[src/rtl/apb_timer_event_core.sv]
// Dual WIDTH-bit timer core: lo/hi counters, independent or cascaded, ticking on
// HCLK or on synchronised external event edges, configured via a single-cycle register port.
module apb_timer_event_core #(
  parameter int WIDTH       = 32,
  parameter int SYNC_STAGES = 2
) (
  input  logic             HCLK,
  input  logic             HRESET,
  input  logic             cfg_wr_i,
  input  logic             cfg_rd_i,
  input  logic [2:0]       cfg_addr_i,
  input  logic [WIDTH-1:0] cfg_wdata_i,
  output logic [WIDTH-1:0] cfg_rdata_o,
  input  logic             stoptimer_i,
  input  logic             event_lo_i,
  input  logic             event_hi_i,
  output logic             busy_o,
  output logic             irq_lo_o,
  output logic             irq_hi_o
);

  localparam logic [2:0] ADDR_CTRL_LO = 3'd0;
  localparam logic [2:0] ADDR_CTRL_HI = 3'd1;
  localparam logic [2:0] ADDR_CNT_LO  = 3'd2;
  localparam logic [2:0] ADDR_CNT_HI  = 3'd3;
  localparam logic [2:0] ADDR_CMP_LO  = 3'd4;
  localparam logic [2:0] ADDR_CMP_HI  = 3'd5;
  localparam logic [2:0] ADDR_STATUS  = 3'd6;

  localparam logic [WIDTH-1:0] ONE = {{(WIDTH-1){1'b0}}, 1'b1};

  logic [SYNC_STAGES-1:0] sync_lo, sync_hi;
  logic                   prev_lo, prev_hi;
  logic                   evt_tick_lo, evt_tick_hi;

  logic             en_lo, evt_lo, os_lo, cascade;
  logic             en_hi, evt_hi, os_hi;
  logic [WIDTH-1:0] cnt_lo, cnt_hi, cmp_lo, cmp_hi;
  logic [1:0]       status;

  logic wr_ctrl_lo, wr_ctrl_hi, wr_cnt_lo, wr_cnt_hi, wr_cmp_lo, wr_cmp_hi, wr_status;
  logic tick_lo, tick_hi, match_lo, match_hi, os_clr_lo, os_clr_hi;
  logic [1:0]       status_clr;
  logic [WIDTH-1:0] rd_mux;

  // Event synchronisers and rising-edge detectors run regardless of enable/stop
  always_ff @(posedge HCLK or posedge HRESET) begin
    if (HRESET) begin
      sync_lo <= '0;
      sync_hi <= '0;
      prev_lo <= 1'b0;
      prev_hi <= 1'b0;
    end else begin
      sync_lo <= {sync_lo[SYNC_STAGES-2:0], event_lo_i};
      sync_hi <= {sync_hi[SYNC_STAGES-2:0], event_hi_i};
      prev_lo <= sync_lo[SYNC_STAGES-1];
      prev_hi <= sync_hi[SYNC_STAGES-1];
    end
  end

  assign evt_tick_lo = sync_lo[SYNC_STAGES-1] & ~prev_lo;
  assign evt_tick_hi = sync_hi[SYNC_STAGES-1] & ~prev_hi;

  assign wr_ctrl_lo = cfg_wr_i && (cfg_addr_i == ADDR_CTRL_LO);
  assign wr_ctrl_hi = cfg_wr_i && (cfg_addr_i == ADDR_CTRL_HI);
  assign wr_cnt_lo  = cfg_wr_i && (cfg_addr_i == ADDR_CNT_LO);
  assign wr_cnt_hi  = cfg_wr_i && (cfg_addr_i == ADDR_CNT_HI);
  assign wr_cmp_lo  = cfg_wr_i && (cfg_addr_i == ADDR_CMP_LO);
  assign wr_cmp_hi  = cfg_wr_i && (cfg_addr_i == ADDR_CMP_HI);
  assign wr_status  = cfg_wr_i && (cfg_addr_i == ADDR_STATUS);

  // A CPU write to a counter swallows that cycle's tick, so no match is evaluated either
  assign tick_lo  = en_lo & ~stoptimer_i & (evt_lo ? evt_tick_lo : 1'b1);
  assign match_lo = tick_lo & ~wr_cnt_lo & (cnt_lo == cmp_lo);
  assign tick_hi  = cascade ? match_lo
                            : (en_hi & ~stoptimer_i & (evt_hi ? evt_tick_hi : 1'b1));
  assign match_hi = tick_hi & ~wr_cnt_hi & (cnt_hi == cmp_hi);

  // In cascade the lo one-shot only fires at the full double-width terminal count
  assign os_clr_lo = os_lo & match_lo & (~cascade | match_hi);
  assign os_clr_hi = os_hi & match_hi & ~cascade;

  assign status_clr = wr_status ? cfg_wdata_i[1:0] : 2'b00;

  always_ff @(posedge HCLK or posedge HRESET) begin
    if (HRESET) begin
      en_lo   <= 1'b0;
      evt_lo  <= 1'b0;
      os_lo   <= 1'b0;
      cascade <= 1'b0;
      en_hi   <= 1'b0;
      evt_hi  <= 1'b0;
      os_hi   <= 1'b0;
    end else begin
      if (wr_ctrl_lo) begin
        en_lo   <= cfg_wdata_i[0];
        evt_lo  <= cfg_wdata_i[1];
        os_lo   <= cfg_wdata_i[2];
        cascade <= cfg_wdata_i[3];
      end else if (os_clr_lo) begin
        en_lo <= 1'b0;
      end
      if (wr_ctrl_hi) begin
        en_hi  <= cfg_wdata_i[0];
        evt_hi <= cfg_wdata_i[1];
        os_hi  <= cfg_wdata_i[2];
      end else if (os_clr_hi) begin
        en_hi <= 1'b0;
      end
    end
  end

  always_ff @(posedge HCLK or posedge HRESET) begin
    if (HRESET) begin
      cnt_lo <= '0;
      cnt_hi <= '0;
    end else begin
      if (wr_cnt_lo)
        cnt_lo <= cfg_wdata_i;
      else if (tick_lo)
        cnt_lo <= match_lo ? '0 : cnt_lo + ONE;
      if (wr_cnt_hi)
        cnt_hi <= cfg_wdata_i;
      else if (tick_hi)
        cnt_hi <= match_hi ? '0 : cnt_hi + ONE;
    end
  end

  always_ff @(posedge HCLK or posedge HRESET) begin
    if (HRESET) begin
      cmp_lo <= '1;
      cmp_hi <= '1;
    end else begin
      if (wr_cmp_lo)
        cmp_lo <= cfg_wdata_i;
      if (wr_cmp_hi)
        cmp_hi <= cfg_wdata_i;
    end
  end

  // Hardware set is OR-ed in after the clear so a coincident match survives W1C
  always_ff @(posedge HCLK or posedge HRESET) begin
    if (HRESET) begin
      status   <= 2'b00;
      irq_lo_o <= 1'b0;
      irq_hi_o <= 1'b0;
      busy_o   <= 1'b0;
    end else begin
      status   <= (status & ~status_clr) | {match_hi, match_lo};
      irq_lo_o <= match_lo;
      irq_hi_o <= match_hi;
      busy_o   <= (en_lo | (en_hi & ~cascade)) & ~stoptimer_i;
    end
  end

  always_comb begin
    rd_mux = '0;
    case (cfg_addr_i)
      ADDR_CTRL_LO: rd_mux[3:0] = {cascade, os_lo, evt_lo, en_lo};
      ADDR_CTRL_HI: rd_mux[2:0] = {os_hi, evt_hi, en_hi};
      ADDR_CNT_LO:  rd_mux      = cnt_lo;
      ADDR_CNT_HI:  rd_mux      = cnt_hi;
      ADDR_CMP_LO:  rd_mux      = cmp_lo;
      ADDR_CMP_HI:  rd_mux      = cmp_hi;
      ADDR_STATUS:  rd_mux[1:0] = status;
      default:      rd_mux      = '0;
    endcase
  end

  always_ff @(posedge HCLK or posedge HRESET) begin
    if (HRESET)
      cfg_rdata_o <= '0;
    else
      cfg_rdata_o <= cfg_rd_i ? rd_mux : '0;
  end

endmodule
[config.mk]
export PLATFORM = ihp-sg13g2
export DESIGN_NAME = apb_timer_event_core
export DESIGN_NICKNAME = d
export VERILOG_FILES = /design/src/rtl/apb_timer_event_core.sv
export SDC_FILE = /design/constraint.sdc
export NUM_CORES = 1
export LEC_CHECK = 0
export ABC_AREA = 1
export BUFFER_PORTS_ARGS = -buffer_cell sg13g2_buf_2
export CAP_MARGIN = 20
export CORE_UTILIZATION = 50
export DETAILED_ROUTE_END_ITERATION = 8
export PLACE_DENSITY = 0.73
export SYNTH_ARGS = -nofsm -noshare
export SYNTH_HDL_FRONTEND = slang
export SYNTH_SLANG_ARGS = --single-unit
[constraint.sdc]
create_clock -name HCLK -period 3.75 [get_ports HCLK]
set_clock_uncertainty 0.2 [all_clocks]
set_input_delay 0.375 -clock HCLK [delete_from_list [all_inputs] [get_ports HCLK]]
set_output_delay 0.375 -clock HCLK [all_outputs]
set_load 0.01 [all_outputs]
==> results of run 1 <==
cell families after synthesis:
logic type      after synthesis  synth area share
mux                           1           0.00108
flops                       178             0.517
xor+xnor                     47            0.0405
compound gates              294             0.173
buf+inv                     224            0.0865
simple gates                371             0.182
state kept, by name, summed over array words and instances, names as in the netlist, 2 cells and up:
register and cells:
cnt_lo 32, cfg_rdata_o 32, cmp_hi 32, sync_lo 2
cnt_hi 32, cmp_lo 32, status 2, sync_hi 2
final cells by class:
class,instances,share of cell area
flip-flops and latches,178,0.444
inverters,145,0.0403
clock inverters,14,0.00388
multi-input cells,713,0.340
repair buffers,202,0.0955
clock buffers,49,0.0765
power groups by stage:
| stage | registers (W) | clock network [W] | logic (W) |
|---|---|---|---|
| final | 0.00361 | 0.00191 | 0.00106 |
| after global routing | 0.00366 | 0.00199 | 0.00117 |
| after CTS | 0.00360 | 0.00191 | 0.00104 |
| after detailed placement | 0.00362 | 0 | 0.00101 |
| after global placement | 0.00360 | 0 | 0.000994 |
| after floorplan | 0.00342 | 0 | 0.000875 |
stage by stage:
stage	util	hold WS (ns)	cell area [um^2]	cells	power [W]
final	0.591	0.00301	19700	1301	0.00658
after global routing	0.591	0.00482	19700	1301	0.00681
after CTS	0.590	0.000524	19600	1300	0.00655
after detailed placement	0.529	-0.0158	17600	1208	0.00463
after global placement	0.529	-0.0151	17600	1208	0.00460
after floorplan	-	-0.0164	16900	1115	0.00430
metal layers:
layer,track usage,up-vias
Metal1,-,4270
Metal2,0.269,4102
Metal3,0.189,433
Metal4,0.00478,14
Metal5,0.00146,-
critical path, cell delays in order, from the launching register on:
cell and delay (ns):
dfrbpq_1 0.28, nand3_1 0.19, nor2_2 0.13, nand3_1 0.16, nor2_2 0.10, nand2_2 0.09, nor4_1 0.14, nand3_1 0.22
nor2_2 0.11, nand2_2 0.08, nor2_2 0.09, nand2_2 0.08, nor2_2 0.08, nand2_2 0.08, nor2_2 0.09, nand3_1 0.15
nor2_1 0.13, nand2_2 0.09, inv_1 0.06, nand2_1 0.07, nand2b_1 0.06, nand3_1 0.07, nand2_1 0.04
worst min path at each step:
| stage | endpoint | slack, ns | depth (start not counted) |
|---|---|---|---|
| 6_report | prev_hi | 0.003 | 0 |
| 5_1_grt | cmp_hi[23] | 0.005 | 2 |
| 4_1_cts | cmp_hi[23] | 0.0005 | 2 |
| 3_5_place_dp | sync_lo[1] | -0.02 | 0 |
| 3_3_place_gp | sync_hi[1] | -0.02 | 0 |
| 2_1_floorplan | sync_hi[1] | -0.02 | 0 |
layout by cell type (no fill, tap or decap), types with 30 or more instances in the layout:
master,count
dlygate4sd3_1,30
buf_1,96
buf_2,76
o21ai_1,121
a22oi_1,119
nand2_1,180
nand3_1,75
a21oi_1,46
nor2_1,47
inv_1,158
buf_8,33
dfrbpq_1,178
repair_timing:
action	4_1_cts	5_1_grt
endpoints found under the setup margin	0	0
setup buffers	0	0
endpoints found under the hold margin	47	1
hold buffers	29	1
==> out/qor.yml, run 1 <==
power_and_ir_drop:
  peakVddDrop_uv: 9400
  comb_power_share: 0.161
  powerDensity_nw_per_um2: 335
  net-switching-power_w: 0.00164
  p_seq_frac: 0.549
  leakage_nw: 974
  p_int_w: 0.00493
  clkPwrFrac: 0.290
  switching_share: 0.250
route:
  detail_route.wl_per_cell_um: 31.6
  drc: 0
  first_iter_violations: 691
  wl_metal4_um: 2980
  vias_per_cell: 6.78
  vias: 8819
  routed_wl_um: 41100
  drtAntennaViolNets: 0
  metal2Wirelength_um: 18800
  first_pass_iters: 5
  metal3_length_um: 19200
  top_layer: "Metal5"
finish:
  regArea_um2: 8720
  drive_gt1_frac: 0.109
  fillers: 1758
  nNetsFinal: 1331
  multi_input_area_um2: 6690
  syn_to_final_growth_pct: 16.5
  antenna_cells: 0
clocking:
  clockRootBuffer: "buf_8"
  h-tree-depth: 5
  clock-sinks: 178
  cts-buffers-inserted: 49
  cts_resized: 0
  clk_path_buf_depth: 3
  clk_latency_ns: 0.38
  cts_tree: "built"
  clk_pin_slew_ns: 0.03
worst_setup_path:
  crit_start: "cnt_hi[0]"
  arrival_ns: 2.94
  crit_type: "flip-flop to flip-flop"
  rr_worst_depth: 22
  r2r-end: "cnt_hi[31]"
  worst_setup_path_start_kind: "flip-flop"
  end_kind: "flip-flop"
  crit_end: "cnt_hi[31]"
  r2r-start: "cnt_hi[0]"
  r2r_slack_ns: 0.87
  worstPathMaxFanout: 7
  critPathRequiredTime_ns: 3.81
floorplanning:
  row_count: 48
  core_um2: 33300
  tapCellCount: 0
  die_h_um: 219
  io_pins: 77
  initial_core_util: 0.507
  die_area_um2: 47800
  die_w_um: 219
synthesis:
  ys_seq_elements: 178
  synthCells: 1115
  synth_area_um2: 16900
  yosys.area.top_type: "dfrbpq_1"
  synth_seq_area_share: 0.517
  synth_most_common_cell: "nand2_1"
  yosys_warnings: 1
  ys_top_cells_by_count: "nand2_1, dfrbpq_1, inv_1"
  yosysTopAreaCellShare: 0.517
  ys.flop_type: "dfrbpq_1"
  synthTopCellsByArea: "dfrbpq_1, nand2_1, a22oi_1"
  avgSynthCellArea_um2: 15.1
  synth.distinct_cells: 27
  syn-num-nets: 1157
placed_design:
  port_buffers: 76
  dp.final_hpwl_um: 32100
  routabilityCongestion: 0.530
  place_ws_ns: 0.922
timing:
  final.min_clock_period_ns: 2.88
  finalCritPeriodShare: 0.769
  rsz0062_at_grt: "false"
  setup_violations: 0
  tightest_slew_ns: 0.440
  slew_headroom: 0.824
  setup_slack_ns: 0.867
  drv_slew: 0
  fanout_violations: 1
  clock.fmax_mhz: 347
  finalSetupTns_ns: 0
  final-hold-violation-count: 0
global_routing:
  antenna_found_initial: 0
  grt_pass1_vias: 8496
  grt_pass1_wl_um: 61600
  grt_use_total: 0.114
  overflow: 0
  grt_start_max_net_pins: 17
job:
  maxCapViolCount: 0
worst_hold_path:
  hold_class: "flip-flop to flip-flop"
  hp-start: "sync_hi[1]"
status:
  violations: "max-fanout violations"
  outcome: "complete, but fails checks"
(Power assumes the default switching activity.)
==> run 2: changes to the inputs <==
--- a/config.mk
+++ b/config.mk
@@ -10,7 +10,7 @@
 export CAP_MARGIN = 20
 export CORE_UTILIZATION = 50
 export DETAILED_ROUTE_END_ITERATION = 8
-export PLACE_DENSITY = 0.73
+export PLACE_DENSITY = 0.7
 export SYNTH_ARGS = -nofsm -noshare
 export SYNTH_HDL_FRONTEND = slang
 export SYNTH_SLANG_ARGS = --single-unit
==> constraint.sdc (replaced) <==
create_clock -name HCLK -period 2.96 [get_ports HCLK]
set_clock_uncertainty 0.2 [all_clocks]
set_input_delay 0.296 -clock HCLK [delete_from_list [all_inputs] [get_ports HCLK]]
set_output_delay 0.296 -clock HCLK [all_outputs]
set_load 0.01 [all_outputs]
==> out/qor.yml, run 2 (synthesis results as in run 1) <==
global_routing:
  grt_use_total: 0.114
  grt_pass1_wl_um: 61900
  grt_pass1_vias: 8680
  grt_start_max_net_pins: 17
  overflow: 0
  antenna_found_initial: 0
status:
  outcome: "complete, but fails checks"
  violations: "max-fanout violations"
floorplanning:
  row_count: 48
  core_um2: 33300
  initial_core_util: 0.507
  tapCellCount: 0
  die_area_um2: 47800
  die_w_um: 219
  io_pins: 77
  die_h_um: 219
power_and_ir_drop:
  powerDensity_nw_per_um2: 419
  p_total_w: 0.00836
  leakage_nw: 958
  peakVddDrop_uv: 8850
route:
  drtAntennaViolNets: 0
  drc: 0
  wl_metal4_um: 1790
  vias: 8793
  first_iter_violations: 637
  vias_per_cell: 6.62
  metal3_length_um: 19300
  metal2Wirelength_um: 19600
  routed_wl_um: 40900
  detail_route.wl_per_cell_um: 30.8
  first_pass_iters: 5
clocking:
  h-tree-depth: 5
  cts-buffers-inserted: 49
  clk_pin_slew_ns: 0.03
  clock-sinks: 178
  clockRootBuffer: "buf_8"
  clk_path_buf_depth: 3
  cts_tree: "built"
  clk_latency_ns: 0.38
timing:
  fanout_violations: 1
  hold_slack_ns: 0.00731
  slew_headroom: 0.822
  drv_slew: 0
  rsz0062_at_grt: "false"
  final-hold-violation-count: 0
  final.min_clock_period_ns: 2.69
  finalSetupTns_ns: 0
  finalCritPeriodShare: 0.909
  clock.fmax_mhz: 372
  setup_violations: 0
  tightest_slew_ns: 0.447
worst_setup_path:
  arrival_ns: 2.75
  crit_start: "cnt_lo[1]"
  worstPathMaxFanout: 6
  end_kind: "flip-flop"
  r2r-start: "cnt_lo[1]"
  critPathRequiredTime_ns: 3.02
  worst_setup_path_start_kind: "flip-flop"
  crit_type: "flip-flop to flip-flop"
placed_design:
  post-place-cells: 1217
  placed_cell_area_um2: 17700
  dp.final_hpwl_um: 31700
  routabilityCongestion: 0.519
  port_buffers: 76
finish:
  syn_to_final_growth_pct: 18.2
  finalNonFillerCells: 1328
  final_common_cell: "nand2_1"
  drive_gt1_frac: 0.112
  antenna_cells: 0
  final_design_area_no_fill_um2: 19900
  nNetsFinal: 1358
  final_cell_mix: "nand2_1, dfrbpq_1, inv_1"
worst_hold_path:
  hp-start: "sync_lo[1]"
  hold_class: "flip-flop to flip-flop"
job:
  maxCapViolCount: 0
==> run 2: cell count changes in the layout (fill, tap and decap cells not counted), sizes merged <==
| cell | before | now |
|---|---|---|
| buf | 221 | 240 |
| dlygate4sd3 | 30 | 38 |
==> run 2: worst max-delay path, cell delays in order (launching register included) <==
cell      delay (ns)
dfrbpq_1        0.26
nand3_1         0.21
nor3_2          0.14
nand4_1         0.19
nor3_2          0.17
nand4_1         0.22
nor3_2          0.17
nand4_1         0.15
buf_4           0.12
nor3_2          0.09
nand4_1         0.11
buf_2           0.12
nor3_2          0.13
nand3_1         0.13
nand2_1         0.06
nand3_1         0.07
nand2_1         0.04
==> run 2: final cells by class <==
type	count	area, um^2
sequential	178	8720
inverter	145	791
clock buffer	49	1500
multi-input combinational	713	6690
fill	1756	13300
clock inverter	14	76.2
timing repair buffer	229	2160
==> run 2: power by group <==
part | switching, W | internal, W
Sequential | 0.000500 | 0.00407
Combinational | 0.000796 | 0.000576
Clock | 0.000803 | 0.00162
Total | 0.00210 | 0.00626
==> run 2: worst paths after layout <==
| check | endpoint | slack (ns) | cells past startpoint |
|---|---|---|---|
| max in group asynchronous | cmp_hi[12] | 1.71 | 6 |
| min | prev_lo | 0.007 | 0 |
| min in group asynchronous | cnt_hi[3] | 0.11 | 3 |
| max reg2reg | cnt_lo[31] | 0.27 | 16 |
| max | cnt_lo[31] | 0.27 | 16 |
| min reg2reg | prev_lo | 0.007 | 0 |
==> run 2: per-stage QoR <==
stage	setup WS, ns	utilization
2_1_floorplan	0.599	-
5_1_grt	0.00334	0.599
3_5_place_dp	0.184	0.531
6_report	0.270	0.599
4_1_cts	0.140	0.597
3_3_place_gp	0.249	0.531
==> run 2: per-layer routing <==
metal,vias to the layer above,GRT usage,share of wire
Metal1,4324,-,-
Metal2,4094,0.272,0.48
Metal3,358,0.191,0.47
Metal4,17,0.000736,0.044
Metal5,-,0,0.0042
==> run 2: repair_timing <==
action | CTS | global route
gates resized for setup | 0 | 2
setup buffers | 0 | 10
endpoints found under the hold margin | 134 | 0
setup endpoints to repair | 0 | 7
hold buffers | 38 | 0
